### config.mk
export PLATFORM = ihp-sg13g2
export DESIGN_NAME = mux_bit_deserializer
export DESIGN_NICKNAME = d
export VERILOG_FILES = /design/src/rtl/mux_deser_pkg.sv /design/src/rtl/mux2_bit.sv /design/src/rtl/mux_bit_deserializer.sv
export SDC_FILE = /design/constraint.sdc
export NUM_CORES = 1
export LEC_CHECK = 0
export ABC_AREA = 1
export BUFFER_PORTS_ARGS = -buffer_cell sg13g2_buf_2
export CAP_MARGIN = 20
export CORE_MARGIN = 18
export CORE_UTILIZATION = 45
export CTS_CLUSTER_SIZE = 5
export DETAILED_ROUTE_END_ITERATION = 8
export GPL_TIMING_DRIVEN = 1
export PLACE_DENSITY = 0.7
export SYNTH_ARGS = -nofsm -noshare
export SYNTH_HDL_FRONTEND = slang
export SYNTH_SLANG_ARGS = --single-unit
export TNS_END_PERCENT = 1
### constraint.sdc
create_clock -name clk -period 0.9 [get_ports clk]
set_input_delay 0.225 -clock clk [delete_from_list [all_inputs] [get_ports clk]]
set_output_delay 0.225 -clock clk [all_outputs]
set_load 0.005 [all_outputs]
### src/rtl/mux_deser_pkg.sv
// Shared types and sizing helpers for the mux bit deserializer.
package mux_deser_pkg;

  typedef enum logic {
    FILL = 1'b0,
    HOLD = 1'b1
  } state_e;

  localparam int unsigned DEFAULT_WIDTH = 8;

  // Bits needed to hold a count in the range 0..w inclusive.
  function automatic int unsigned cnt_width(input int unsigned w);
    return $clog2(w + 1);
  endfunction

endpackage

### src/rtl/mux2_bit.sv
// Gate-level 2:1 bit select: z = (a & ~c) | (b & c).
module mux2_bit (
  input  logic a,
  input  logic b,
  input  logic c,
  output logic z
);

  logic nc;
  logic ta;
  logic tb;

  not u_not (nc, c);
  and u_and_a (ta, a, nc);
  and u_and_b (tb, b, c);
  or  u_or (z, ta, tb);

endmodule

### src/rtl/mux_bit_deserializer.sv
// Shifts per-beat mux outputs into WIDTH-bit words with a ones count and valid/ready output.
// Optional out_parity port when MUX_DESER_PARITY_EN is defined.
module mux_bit_deserializer
  import mux_deser_pkg::*;
#(
  parameter  int unsigned WIDTH = DEFAULT_WIDTH,
  localparam int unsigned CNT_W = cnt_width(WIDTH)
) (
  input  logic             clk,
  input  logic             reset,
  input  logic             in_valid,
  input  logic             a,
  input  logic             b,
  input  logic             c,
  output logic             in_ready,
  output logic             out_valid,
  input  logic             out_ready,
  output logic [WIDTH-1:0] out_word,
  output logic [CNT_W-1:0] out_ones
`ifdef MUX_DESER_PARITY_EN
  ,
  output logic             out_parity
`endif
);

  state_e           state;
  logic [CNT_W-1:0] bit_cnt;
  logic [WIDTH-1:0] shreg;
  logic [CNT_W-1:0] ones;
  logic             z;
  logic             accept_c;
  logic [WIDTH-1:0] shreg_nxt_c;
  logic [CNT_W-1:0] ones_nxt_c;

  mux2_bit u_mux (
    .a (a),
    .b (b),
    .c (c),
    .z (z)
  );

  // z is only consumed when a beat is accepted, so X on idle inputs never lands in state.
  assign accept_c    = in_valid && in_ready && (state == FILL);
  assign shreg_nxt_c = {shreg[WIDTH-2:0], z};
  assign ones_nxt_c  = ones + CNT_W'(z);

  always_ff @(posedge clk) begin
    if (reset) begin
      state     <= FILL;
      bit_cnt   <= '0;
      shreg     <= '0;
      ones      <= '0;
      out_valid <= 1'b0;
      in_ready  <= 1'b1;
      out_word  <= '0;
      out_ones  <= '0;
`ifdef MUX_DESER_PARITY_EN
      out_parity <= 1'b0;
`endif
    end else begin
      case (state)
        FILL: begin
          if (accept_c) begin
            shreg <= shreg_nxt_c;
            ones  <= ones_nxt_c;
            if (bit_cnt == CNT_W'(WIDTH - 1)) begin
              // Last bit of the word: publish it and stop accepting.
              bit_cnt   <= '0;
              state     <= HOLD;
              out_valid <= 1'b1;
              in_ready  <= 1'b0;
              out_word  <= shreg_nxt_c;
              out_ones  <= ones_nxt_c;
`ifdef MUX_DESER_PARITY_EN
              out_parity <= ^shreg_nxt_c;
`endif
            end else begin
              bit_cnt <= bit_cnt + CNT_W'(1);
            end
          end
        end
        HOLD: begin
          if (out_ready) begin
            state     <= FILL;
            shreg     <= '0;
            ones      <= '0;
            out_valid <= 1'b0;
            in_ready  <= 1'b1;
          end
        end
        default: begin
          state <= FILL;
        end
      endcase
    end
  end

endmodule

==> flow_summary.rst, run 1 <==
.. list-table::
   :header-rows: 1

   * - Metric
     - Value
   * - Outcome
     - finished, violations left
   * - Failing checks
     - setup timing
   * - Root Buffer
     - sg13g2_buf_4
   * - Fraction of power consumed by combinational cells
     - under 10%
   * - Post-synthesis share of cell area spent on and, or, nand and nor gates
     - 15.2%
   * - Count of final setup violators
     - 2
   * - Level count of the clock H-tree
     - 3
   * - Synthesis-stage register bit count
     - 30
   * - Overall die height
     - 109 µm
   * - Dpl cell area
     - 0.00297 mm²
   * - Tap Count
     - 0
   * - Post-layout total power
     - 0.00261 W
   * - Largest net degree at the start of global routing
     - 9
   * - TritonCTS clock tree
     - done
   * - Final Core Density
     - 61.2%
   * - Layout Cell Area excl Fill
     - 0.00319 mm²
   * - Share of final-layout standard cells stronger than drive strength 1
     - 22.3%
   * - Maximum fanout count along the critical path
     - 8
   * - Number of instances in the placed design
     - ~220
   * - Setup slack, reg-to-reg
     - -0.007 ns
   * - Critical path class
     - flop to flop
   * - Post-detailed-route via-to-cell ratio
     - 5.05
   * - Layout overhead on the synthesized area
     - 32.2%
   * - Dominant combinational cell family by area after synthesis
     - simple AND/OR/NAND/NOR gates
   * - Drt total wl
     - 4.18 mm
   * - Clock latency on the worst-skew pair
     - 0.22 ns
   * - Final sum of negative setup slack
     - -0.0132 ns
   * - Clock power share
     - approximately a quarter
   * - Netlist area before placement
     - 0.00241 mm²
   * - Overall fraction of global-route tracks in use
     - 5.32%
   * - Top-level I/O count
     - 21
   * - Share of the clock period used by the worst path after layout
     - 101%
   * - Category of the worst setup path launch point
     - flop
   * - Fin. Hold Viols
     - 0
   * - Number of global-route vias before repair
     - 1163
   * - Path class of the lowest-slack min-delay path
     - input port to flop
   * - First-pass GRT wire length
     - 6.86 mm
   * - Cell at the slowest stage of the critical path
     - sg13g2_dfrbpq_2
   * - Final max-slew violation count
     - 0
   * - Placer congestion estimate
     - 0.471
   * - Worst path max stage delay
     - ~0.2 ns
   * - Width of the chip
     - 109 µm
   * - Wire per inst
     - roughly 18 µm
   * - CTS Buf Count
     - 9
   * - Synthesized-area fraction occupied by ao, oa, aoi and oai cells
     - 14.8%
   * - IR drop worst, VDD
     - approximately 8.4 mV
   * - Core Region
     - 0.00521 mm²
   * - Switching pwr
     - between 0.0003 and 0.0004 W
   * - Final-stage net count
     - 236
   * - Maximum clock path buffer count
     - 2
   * - Post-route antenna net violation count
     - 0
   * - Average size of a mapped cell
     - 16.6 µm²
   * - Crit path capture type
     - flop
   * - Most common library cell in the layout ignoring fill and taps
     - sg13g2_tiehi
   * - Portion of netlist area occupied by mux cells
     - 0%
   * - Actual slew at the worst max-slew pin
     - 0.164 ns
   * - Ys Warns
     - 1
   * - Antenna diode instance count
     - 0
   * - Area of the die
     - 0.0119 mm²
   * - First-pass iteration count of the detailed router
     - 4
   * - DRC violation count after routing
     - 0
   * - Switching part of the total power
     - 14.6%
   * - Post-synthesis share of cell area spent on xor and xnor gates
     - under 10%
   * - Setup clock skew after layout
     - 0.00496 ns
   * - Number of max-cap violations
     - 0
   * - Req. time, crit path
     - 0.99 ns
   * - Estimated wirelength of the detail-placed design
     - 3.31 mm
   * - Antenna violations before repair
     - 0
   * - Post-cts hold buffer count
     - 0
   * - Shortest period the worst path allows
     - 0.907 ns
   * - Clock transition at the register clock pins on the worst setup and hold paths after CTS
     - 0.04 ns
   * - Synthesized netlist cell count
     - ~150
   * - Remaining global-route overflow
     - 0
   * - Worst Path Arrival
     - 1.00 ns
   * - PD cells
     - 820 mW/mm²
   * - Number of buffers inserted by port buffering
     - 20
   * - Pins over their fanout limit
     - 0
   * - Static power due to leakage
     - 140 nW
   * - Cells traversed along the worst timing path
     - inv_4, nor3_2, nand3_1, buf_4, buf_2, buf_2, a21oi_2
   * - Drt first-iter violations
     - 60
   * - # clock sinks
     - 30
   * - Via Count
     - 1157
   * - Relative max-transition margin
     - 93.4%
   * - Effective utilization at floorplan
     - 46.3%
   * - Max Clk Rate
     - 1100 MHz
   * - Final cell count without fillers
     - approximately 230
   * - Row count
     - 19
   * - Fin worst setup slack
     - -0.00714 ns
   * - Sequential fraction of design power
     - 70.0%
   * - Unrepaired setup endpoints after global routing
     - true
   * - Leading cell types in the layout, fill and taps excluded
     - sg13g2_tiehi (30), sg13g2_dfrbpq_1 (29), sg13g2_buf_2 (29), sg13g2_buf_1 (21), sg13g2_inv_1 (19)
   * - Sequential element share of the synthesized area
     - 61.0%
   * - Cell repeated most along the worst path
     - sg13g2_buf_2
   * - Internal power consumption
     - around 0.0022 W
   * - Distinct cell type count after synthesis
     - 21
## critical path: cells and delay by family, from the launching register on
| kind | cells | cell delay, ns |
|---|---|---|
| buf+inv | 4 | 0.31 |
| simple gates | 2 | 0.21 |
| compound gates | 1 | 0.07 |
| flops | 1 | 0.20 |
## kinds of logic (layout without fill, tap and decap cells)
logic type	count (synthesis)	in the layout
compound gates	38	38
xor+xnor	2	2
buf+inv	28	83
flops	30	30
other cells	1	30
simple gates	46	46
## state kept, by name (all words and copies together) (netlist names)
signal and flops:
shreg 7, ones 4, bit_cnt 4, out_ones 4, in_ready 1, out_valid 1
state 1, out_word 8
## stage by stage
step,hold slack (ns),worst slack [ns]
global placement,0.272,-0.0761
detailed placement,0.270,-0.125
global route,0.143,-0.0583
finish,0.161,-0.00714
floorplan,0.254,0.0224
CTS,0.150,-0.00206
## power by group through the flow
stage               Sequential [W]  Clock [W]  Combinational, W
floorplan                  0.00184          0         0.0000635
global placement           0.00184          0         0.0000998
detailed placement         0.00184          0          0.000101
CTS                        0.00182   0.000699          0.000102
global route               0.00183   0.000764          0.000125
finish                     0.00183   0.000674          0.000110
## final cells by class
class / count / area (µm²)
fillers: 285 / 2020
tie cells: 30 / 218
clock inverters: 2 / 10.9
inverters: 20 / 122
repair buffers: 52 / 454
flip-flops and latches: 30 / 1470
clock buffers: 9 / 131
multi-input cells: 86 / 780
## cell usage after synthesis, drive strengths merged
cell type  instances  area (µm²)
a22oi              7        75.9
nand3              6        54.4
nand2b             1        9.07
dfrbpq            30        1470
nor2              17         127
nor2b              1        9.07
a21oi             18         163
nor3               4        36.3
xnor2              1        14.5
o21ai             13         118
tiehi              1        7.26
buf                8        68.9
nand4              1        10.9
xor2               1        14.5
nand2             16         120
inv               20         111
## metal layers
layer   global-route usage (%)  wire (µm)  up-vias
Metal5                       0          0        -
Metal2                    14.9       2370      497
Metal4                       0        121        0
Metal1                       -          -      632
Metal3                    7.43       1690       28
## final timing paths
kind                           start                        to  cells after the start
max          bit_cnt[1]$_SDFFE_PP0P_  out_word[0]$_SDFFE_PP0P_                      7
min                            reset   bit_cnt[1]$_SDFFE_PP0P_                      2
max reg2reg  bit_cnt[1]$_SDFFE_PP0P_  out_word[0]$_SDFFE_PP0P_                      7
min reg2reg  bit_cnt[3]$_SDFFE_PP0P_   bit_cnt[3]$_SDFFE_PP0P_                      2
## timing repair
| item | CTS | global route |
|---|---|---|
| pin swaps | 0 | 3 |
| gates cloned | 0 | 0 |
| setup endpoints to repair | 4 | 26 |
| setup buffers | 0 | 3 |
| resized for setup | 2 | 15 |
Note: power is estimated with default switching activity, not from simulation.
==> inputs of run 2 (changes only) <==
CELL_PAD_IN_SITES_DETAIL_PLACEMENT = 0   (was default)
CELL_PAD_IN_SITES_GLOBAL_PLACEMENT = 2   (was default)
CORE_ASPECT_RATIO = 0.7   (was default)
CORE_UTILIZATION = 34   (was 45)
CTS_BUF_LIST = sg13g2_buf_4 sg13g2_buf_8   (was default)
PLACE_DENSITY = default   (was 0.7)
PLACE_DENSITY_LB_ADDON = 0.1   (was default)
==> run 2 against run 1 <==
The run now ends clean. Register-to-register slack improved by 0.03 ns. Cell count increased by 0.44%. First-iteration DRC count decreased by 25%. Sequential share of layout area decreased by 0.44 points. Global-route usage decreased by 0.89 points. Clock power increased by 1%. Sequential power about the same. Via count decreased by 6.3%. Core utilization decreased by 14 points.
==> flow_summary.rst, run 2 (synthesized netlist as in run 1, its figures left out) <==
.. list-table::
   :header-rows: 1

   * - Metric
     - Value
   * - Outcome
     - finished, final reports clean
   * - Crit path capture type
     - flop
   * - Relative max-transition margin
     - 93.9% (+0.42 points)
   * - Top-level I/O count
     - 21 (unchanged)
   * - Number of flip-flops in the largest register
     - 8 (unchanged)
   * - Largest net degree at the start of global routing
     - 9 (unchanged)
   * - Maximum clock path buffer count
     - 2 (unchanged)
   * - Switching pwr
     - 0.000390 W (+2.4%)
   * - Row count
     - 18 (-1)
   * - Metal2 routed wirelength after detailed routing
     - 2.16 mm (-9.1%)
   * - Clock transition at the register clock pins on the worst setup and hold paths after CTS
     - 0.04 ns (about the same)
   * - Worst setup startpoint
     - bit_cnt[2]$_SDFFE_PP0P_
   * - Layout overhead on the synthesized area
     - 33.5%
   * - Worst Path Arrival
     - 0.98 ns (-0.02 ns)
   * - PD cells
     - 816 mW/mm² (-0.48%)
   * - Drt total wl
     - 4.08 mm (-2.4%)
   * - DR WL Metal3
     - 1.88 mm (+12%)
   * - Antenna violations before repair
     - 0 (unchanged)
   * - Via Count
     - 1084 (-6.3%)
   * - Most flop-heavy register
     - out_word
   * - Root Buffer
     - sg13g2_buf_4
   * - # clock sinks
     - 30 (unchanged)
   * - Number of global-route vias before repair
     - 1198 (+3.0%)
   * - TritonCTS clock tree
     - done
   * - Category of the worst setup path launch point
     - flop
   * - Sequential fraction of design power
     - 69.5% (-0.5 points)
   * - Dpl ws
     - -0.137 ns (-0.0114 ns)
   * - Clock power share
     - 26.0% (+0.2 points)
   * - Post-layout total power
     - 0.00262 W (+0.49%)
   * - Final-stage net count
     - 237 (+0.42%)
   * - Share of final-layout standard cells stronger than drive strength 1
     - 21.7% (-0.53 points)
   * - Fin. Hold Viols
     - 0 (unchanged)
   * - Most common library cell in the layout ignoring fill and taps
     - sg13g2_tiehi
   * - Post-route antenna net violation count
     - 0 (unchanged)
   * - Effective utilization at floorplan
     - 35.3% (-11 points)
   * - Width of the chip
     - 137 µm (+25%)
   * - Startpoint of the most critical hold path
     - reset
   * - Overall fraction of global-route tracks in use
     - 4.43% (-0.89 points)
   * - Max Clk Rate
     - 1140 MHz (+3.1%)
   * - Path class of the lowest-slack min-delay path
     - input port to flop
   * - Pins over their fanout limit
     - 0 (unchanged)
   * - Placer congestion estimate
     - 0.466 (-0.98%)
   * - Post-detailed-route via-to-cell ratio
     - 4.71 (-6.7%)
   * - Actual slew at the worst max-slew pin
     - 0.154 ns (-0.0105 ns)
   * - Total length of routed Metal4 wires
     - 37 µm (-69%)
   * - Registers with the most flip-flops
     - out_word (8), shreg (7)
   * - Fin worst setup slack
     - 0.0199 ns (+0.0270 ns)
   * - Level count of the clock H-tree
     - 3 (unchanged)
   * - Drt first-iter violations
     - 45 (-25%)
   * - Wire per inst
     - 17.7 µm (-2.8%)
   * - Antenna diode instance count
     - 0 (unchanged)
   * - Layout Cell Area excl Fill
     - 0.00322 mm² (+0.97%)
   * - Post-cts hold buffer count
     - 0 (unchanged)
   * - Worst slack on hold paths
     - 0.141 ns (-0.0196 ns)
   * - Critical path class
     - flop to flop
   * - DRC violation count after routing
     - 0 (unchanged)
   * - Leading cell types in the layout, fill and taps excluded
     - sg13g2_tiehi (30), sg13g2_dfrbpq_1 (29), sg13g2_buf_2 (27), sg13g2_inv_1 (21), sg13g2_buf_1 (21)
   * - Fraction of power consumed by combinational cells
     - 4.5% (+0.3 points)
   * - IR drop worst, VDD
     - 4.11 mV (-51%)
   * - Internal power consumption
     - 0.00223 W (+0.15%)
   * - CTS Buf Count
     - 9 (unchanged)
   * - First-pass iteration count of the detailed router
     - 3 (-1)
   * - Req. time, crit path
     - 1.00 ns (about the same)
   * - Dpl cell area
     - 0.00298 mm² (+0.18%)
   * - Static power due to leakage
     - 236 nW (+69%)
   * - Estimated wirelength of the detail-placed design
     - 3.13 mm (-5.4%)
   * - Switching part of the total power
     - 14.9% (+0.28 points)
   * - Number of max-cap violations
     - 0 (unchanged)
   * - Tap Count
     - 0 (unchanged)
   * - Maximum fanout count along the critical path
     - 7 (-1)
   * - Setup clock skew after layout
     - 0.00306 ns (-0.00190 ns)
   * - Remaining global-route overflow
     - 0 (unchanged)
   * - Core Region
     - 0.00683 mm² (+31%)
   * - Count of final setup violators
     - 0 (-2)
   * - Share of the clock period used by the worst path after layout
     - 97.8% (-3.0 points)
   * - Final Core Density
     - 47.1% (-14 points)
   * - Shortest period the worst path allows
     - 0.880 ns (-0.0270 ns)
   * - Number of buffers inserted by port buffering
     - 20 (unchanged)
   * - Overall die height
     - 106 µm (-2.5%)
   * - Clock latency on the worst-skew pair
     - 0.22 ns (about the same)
   * - Final max-slew violation count
     - 0 (unchanged)
   * - Area of the die
     - 0.0145 mm² (+22%)
   * - Launching point of the worst reg2reg path
     - bit_cnt[2]$_SDFFE_PP0P_
   * - First-pass GRT wire length
     - 6.77 mm (-1.4%)
   * - Unrepaired setup endpoints after global routing
     - true
[run 2: changes by cell type in the layout (fill, tap and decap cells not counted), sizes merged]
cell  delta
buf      +1
[run 2: cell type report]
class                   instances  area (µm²)
inverters                      20         114
multi-input cells              86         784
tie cells                      30         218
clock buffers                   9         131
fillers                       432        3610
clock inverters                 2        10.9
repair buffers                 53         488
flip-flops and latches         30        1470
[run 2: critical path, cell delays in order, from the launching register on]
cell and delay, ns:
sg13g2_dfrbpq_1 0.17, sg13g2_inv_1 0.05, sg13g2_nor3_2 0.09, sg13g2_nand3_1 0.08
sg13g2_buf_4 0.10, sg13g2_buf_4 0.09, sg13g2_o21ai_1 0.13, sg13g2_a21oi_1 0.06
[run 2: path summary, 6_finish.rpt]
check / to / slack, ns / depth (start not counted)
min reg2reg: bit_cnt[3]$_SDFFE_PP0P_ / 0.28 / 2
min: out_valid$_SDFFE_PP0P_ / 0.14 / 2
max reg2reg: out_word[0]$_SDFFE_PP0P_ / 0.02 / 7
max: out_word[0]$_SDFFE_PP0P_ / 0.02 / 7
[run 2: what timing repair did]
action / 4_1_cts / 5_1_grt
setup buffers: 4 / 1
hold endpoints to repair: 0 / 0
pin swaps: 3 / 4
endpoints found under the setup margin: 16 / 28
resized for setup: 5 / 7
[run 2: metrics by stage]
step	TNS (ns)	instances
2_1_floorplan	0	174
6_report	0	230
5_1_grt	-0.574	230
4_1_cts	-0.0107	229
3_3_place_gp	-1.66	214
3_5_place_dp	-2.36	214
[run 2: layer usage]
metal	GRT usage (%)	up-vias	share of wire [%]
Metal1	-	637	-
Metal2	10.5	438	53
Metal3	7.53	9	46
Metal4	0	0	0.91
Metal5	0	-	0
[run 2: power groups by stage]
| stage | clock, W | sequential, W | combinational [W] |
|---|---|---|---|
| 2_1_floorplan | 0 | 0.00184 | 0.0000635 |
| 3_3_place_gp | 0 | 0.00184 | 0.000109 |
| 3_5_place_dp | 0 | 0.00184 | 0.000111 |
| 4_1_cts | 0.000705 | 0.00182 | 0.000113 |
| 5_1_grt | 0.000759 | 0.00182 | 0.000137 |
| 6_report | 0.000681 | 0.00182 | 0.000118 |
==> inputs of run 3 (changes only) <==
BUFFER_PORTS_ARGS = -buffer_cell sg13g2_buf_1   (was -buffer_cell sg13g2_buf_2)
MAX_ROUTING_LAYER = Metal4   (was default)
==> run 3 against run 2 <==
The flow now finishes with violations (setup timing). Total power up 1.1%. Cell area unchanged. Fmax down 5.4%. Flip-flop and latch count unchanged.
==> flow_summary.rst, run 3 (synthesized netlist as in run 1, its figures left out) <==
.. list-table::
   :header-rows: 1

   * - Metric
     - Value
   * - Maximum clock path buffer count
     - 2 (unchanged)
   * - Width of the chip
     - 137 µm (unchanged)
   * - Metal2 routed wirelength after detailed routing
     - 2.07 mm (-3.9%)
   * - Worst path max stage delay
     - 0.19 ns (+0.02 ns)
   * - Worst Path Arrival
     - 1.03 ns (+0.05 ns)
   * - Overall die height
     - 106 µm (unchanged)
   * - Row count
     - 18 (unchanged)
   * - Remaining global-route overflow
     - 0 (unchanged)
   * - Maximum fanout count along the critical path
     - 7 (unchanged)
   * - Outcome
     - finished, violations left
   * - Count of final setup violators
     - 7 (+7)
   * - Reg-to-reg endpoint
     - out_word[0]$_SDFFE_PP0P_
   * - Tap Count
     - 0 (unchanged)
   * - Setup clock skew after layout
     - 0.00613 ns (+0.00307 ns)
   * - Most flop-heavy register
     - out_word
   * - Critical path class
     - flop to flop
   * - Req. time, crit path
     - 1.00 ns (about the same)
   * - Share of the clock period used by the worst path after layout
     - 103% (+5.6 points)
   * - Cells traversed along the worst timing path
     - inv_2, nor3_2, nand3_1, buf_4, o21ai_1, a21oi_1
   * - Post-detailed-route via-to-cell ratio
     - 4.84 (+2.6%)
   * - DRC violation count after routing
     - 0 (unchanged)
   * - Effective utilization at floorplan
     - 35.3% (unchanged)
   * - Area of the die
     - 0.0145 mm² (unchanged)
   * - Number of buffers inserted by port buffering
     - 20 (unchanged)
   * - GRT Metal4 Usage
     - 0% (unchanged)
   * - Clock latency on the worst-skew pair
     - 0.22 ns (about the same)
   * - Actual slew at the worst max-slew pin
     - 0.156 ns (+0.00238 ns)
   * - Antenna violations before repair
     - 0 (unchanged)
   * - Total length of routed Metal4 wires
     - 22 µm (-41%)
   * - Drt total wl
     - 4.20 mm (+2.9%)
   * - Path class of the lowest-slack min-delay path
     - input port to flop
   * - First-pass GRT wire length
     - 6.98 mm (+3.1%)
   * - Final Core Density
     - 47.1% (unchanged)
   * - Fin worst setup slack
     - -0.0302 ns (-0.0501 ns)
   * - DR WL Metal3
     - 2.10 mm (+12%)
   * - Placer congestion estimate
     - 0.573 (+23%)
   * - Estimated wirelength of the detail-placed design
     - 3.15 mm (+0.88%)
   * - Largest net degree at the start of global routing
     - 9 (unchanged)
   * - Core Region
     - 0.00683 mm² (unchanged)
   * - GR Util Metal3
     - 8.53% (+1.0 points)
   * - Launching point of the worst reg2reg path
     - bit_cnt[1]$_SDFFE_PP0P_
   * - Final-stage net count
     - 240 (+1.3%)
   * - Clock transition at the register clock pins on the worst setup and hold paths after CTS
     - 0.04 ns (about the same)
   * - Relative max-transition margin
     - 93.8% (-0.095 points)
   * - Crit path capture type
     - flop
   * - Antenna diode instance count
     - 0 (unchanged)
   * - Failing checks
     - setup timing
   * - Cell at the slowest stage of the critical path
     - sg13g2_dfrbpq_1
   * - Shortest period the worst path allows
     - 0.930 ns (+0.0501 ns)
   * - # clock sinks
     - 30 (unchanged)
   * - Category of the worst setup path launch point
     - flop
   * - Registers with the most flip-flops
     - out_word (8), shreg (7)
   * - Root Buffer
     - sg13g2_buf_4
   * - Capture point of the critical path
     - out_word[0]$_SDFFE_PP0P_
   * - Final-layout fill cell count
     - 417 (-3.5%)
   * - Post-route antenna net violation count
     - 0 (unchanged)
   * - TritonCTS clock tree
     - done
   * - GR Metal2 Demand/Resource
     - 9.81% (-0.72 points)
   * - Most common library cell in the layout ignoring fill and taps
     - sg13g2_buf_1
   * - CTS Buf Count
     - 9 (unchanged)
   * - Unrepaired setup endpoints after global routing
     - true
   * - Number of instances in the placed design
     - 217 (+1.4%)
   * - Overall fraction of global-route tracks in use
     - 6.34% (+1.9 points)
   * - Static power due to leakage
     - 237 nW (+0.49%)
   * - Layout overhead on the synthesized area
     - 33.5% (unchanged)
   * - Leading cell types in the layout, fill and taps excluded
     - sg13g2_buf_1 (43), sg13g2_dfrbpq_1 (30), sg13g2_tiehi (30), sg13g2_inv_1 (19), sg13g2_a21oi_1 (17)
   * - Worst setup startpoint
     - bit_cnt[1]$_SDFFE_PP0P_
   * - Cell family contributing the most delay on the critical path
     - simple AND/OR/NAND/NOR gates
   * - Number of max-cap violations
     - 0 (unchanged)
   * - Share of final-layout standard cells stronger than drive strength 1
     - 13.3% (-8.4 points)
   * - Number of global-route vias before repair
     - 1252 (+4.5%)
   * - Final cell count without fillers
     - 233 (+1.3%)
   * - Cells on worst reg2reg path
     - 6 (-1)
   * - IR drop worst, VDD
     - 7.25 mV (+76%)
   * - Max Clk Rate
     - 1080 MHz (-5.4%)
   * - PD cells
     - 825 mW/mm² (+1.1%)
   * - Wire per inst
     - 18.0 µm (+1.5%)
   * - First-pass iteration count of the detailed router
     - 4 (+1)
   * - Fin. Hold Viols
     - 0 (unchanged)
   * - Setup slack, reg-to-reg
     - -0.03 ns (-0.05 ns)
   * - Top-level I/O count
     - 21 (unchanged)
   * - Pins over their fanout limit
     - 0 (unchanged)
   * - Combined buffer and inverter count along the critical path
     - 2 (-1)
   * - Level count of the clock H-tree
     - 3 (unchanged)
   * - Cell count along the critical path
     - 6 (-1)
   * - Drt first-iter violations
     - 43 (-4.4%)
   * - Number of flip-flops in the largest register
     - 8 (unchanged)
   * - Most used routing layer in global routing
     - Metal2
   * - Via Count
     - 1127 (+4.0%)
   * - Final max-slew violation count
     - 0 (unchanged)
## run 3: worst reg2reg max path, stage delays in order, from the launching register on
cell,delay [ns]
sg13g2_dfrbpq_1,0.19
sg13g2_inv_2,0.03
sg13g2_nor3_2,0.09
sg13g2_nand3_1,0.16
sg13g2_buf_4,0.14
sg13g2_o21ai_1,0.14
sg13g2_a21oi_1,0.06
## run 3: timing repair
item                       CTS  global route
setup buffers                5             0
gates resized for setup      8             3
hold endpoints to repair     0             0
setup endpoints to repair   18            21
pin swaps                    5             2
hold buffers                 0             0
## run 3: cell type report
type | instances | area, µm² | share of cell area [%]
timing repair buffer | 56 | 494 | 15.3
clock buffer | 9 | 131 | 4.06
clock inverter | 2 | 10.9 | 0.338
tie | 30 | 218 | 6.77
sequential | 30 | 1470 | 45.7
multi-input combinational | 86 | 777 | 24.1
inverter | 20 | 118 | 3.67
## run 3: stage by stage
| step | area (µm²) | hold WS, ns | worst slack [ns] | setup TNS, ns | total power [W] |
|---|---|---|---|---|---|
| 6_report | 3220 | 0.260 | -0.0302 | -0.0761 | 0.00265 |
| 4_1_cts | 3200 | 0.261 | -0.0674 | -0.308 | 0.00268 |
| 3_3_place_gp | 3000 | 0.273 | -0.138 | -1.94 | 0.00196 |
| 5_1_grt | 3220 | 0.267 | -0.0996 | -1.14 | 0.00276 |
| 3_5_place_dp | 3000 | 0.279 | -0.134 | -2.28 | 0.00196 |
| 2_1_floorplan | 2620 | 0.254 | 0.0224 | 0 | 0.00191 |
## run 3: worst min path at each step
| stage | startpoint | depth (start not counted) | end |
|---|---|---|---|
| after floorplan | bit_cnt[3]$_SDFFE_PP0P_ | 2 | bit_cnt[3]$_SDFFE_PP0P_ |
| after global placement | out_word[3]$_SDFFE_PP0P_ | 2 | out_word[3]$_SDFFE_PP0P_ |
| after detailed placement | bit_cnt[3]$_SDFFE_PP0P_ | 2 | bit_cnt[3]$_SDFFE_PP0P_ |
| after CTS | reset | 3 | ones[0]$_SDFFE_PP0P_ |
| after global routing | reset | 3 | ones[3]$_SDFFE_PP0P_ |
| final | reset | 3 | ones[0]$_SDFFE_PP0P_ |
## run 3: per-layer routing
metal	part of all wire, %	up-vias
Metal4	0.52	0
Metal3	50	6
Metal1	-	644
Metal2	49	477
Metal5	0	-
## run 3: where the power goes
| part | total, W | switching [W] | internal [W] |
|---|---|---|---|
| logic | 0.000128 | 0.0000733 | 0.0000543 |
| registers | 0.00182 | 0.00000854 | 0.00182 |
| clock network | 0.000700 | 0.000329 | 0.000371 |
| total | 0.00265 | 0.000410 | 0.00224 |
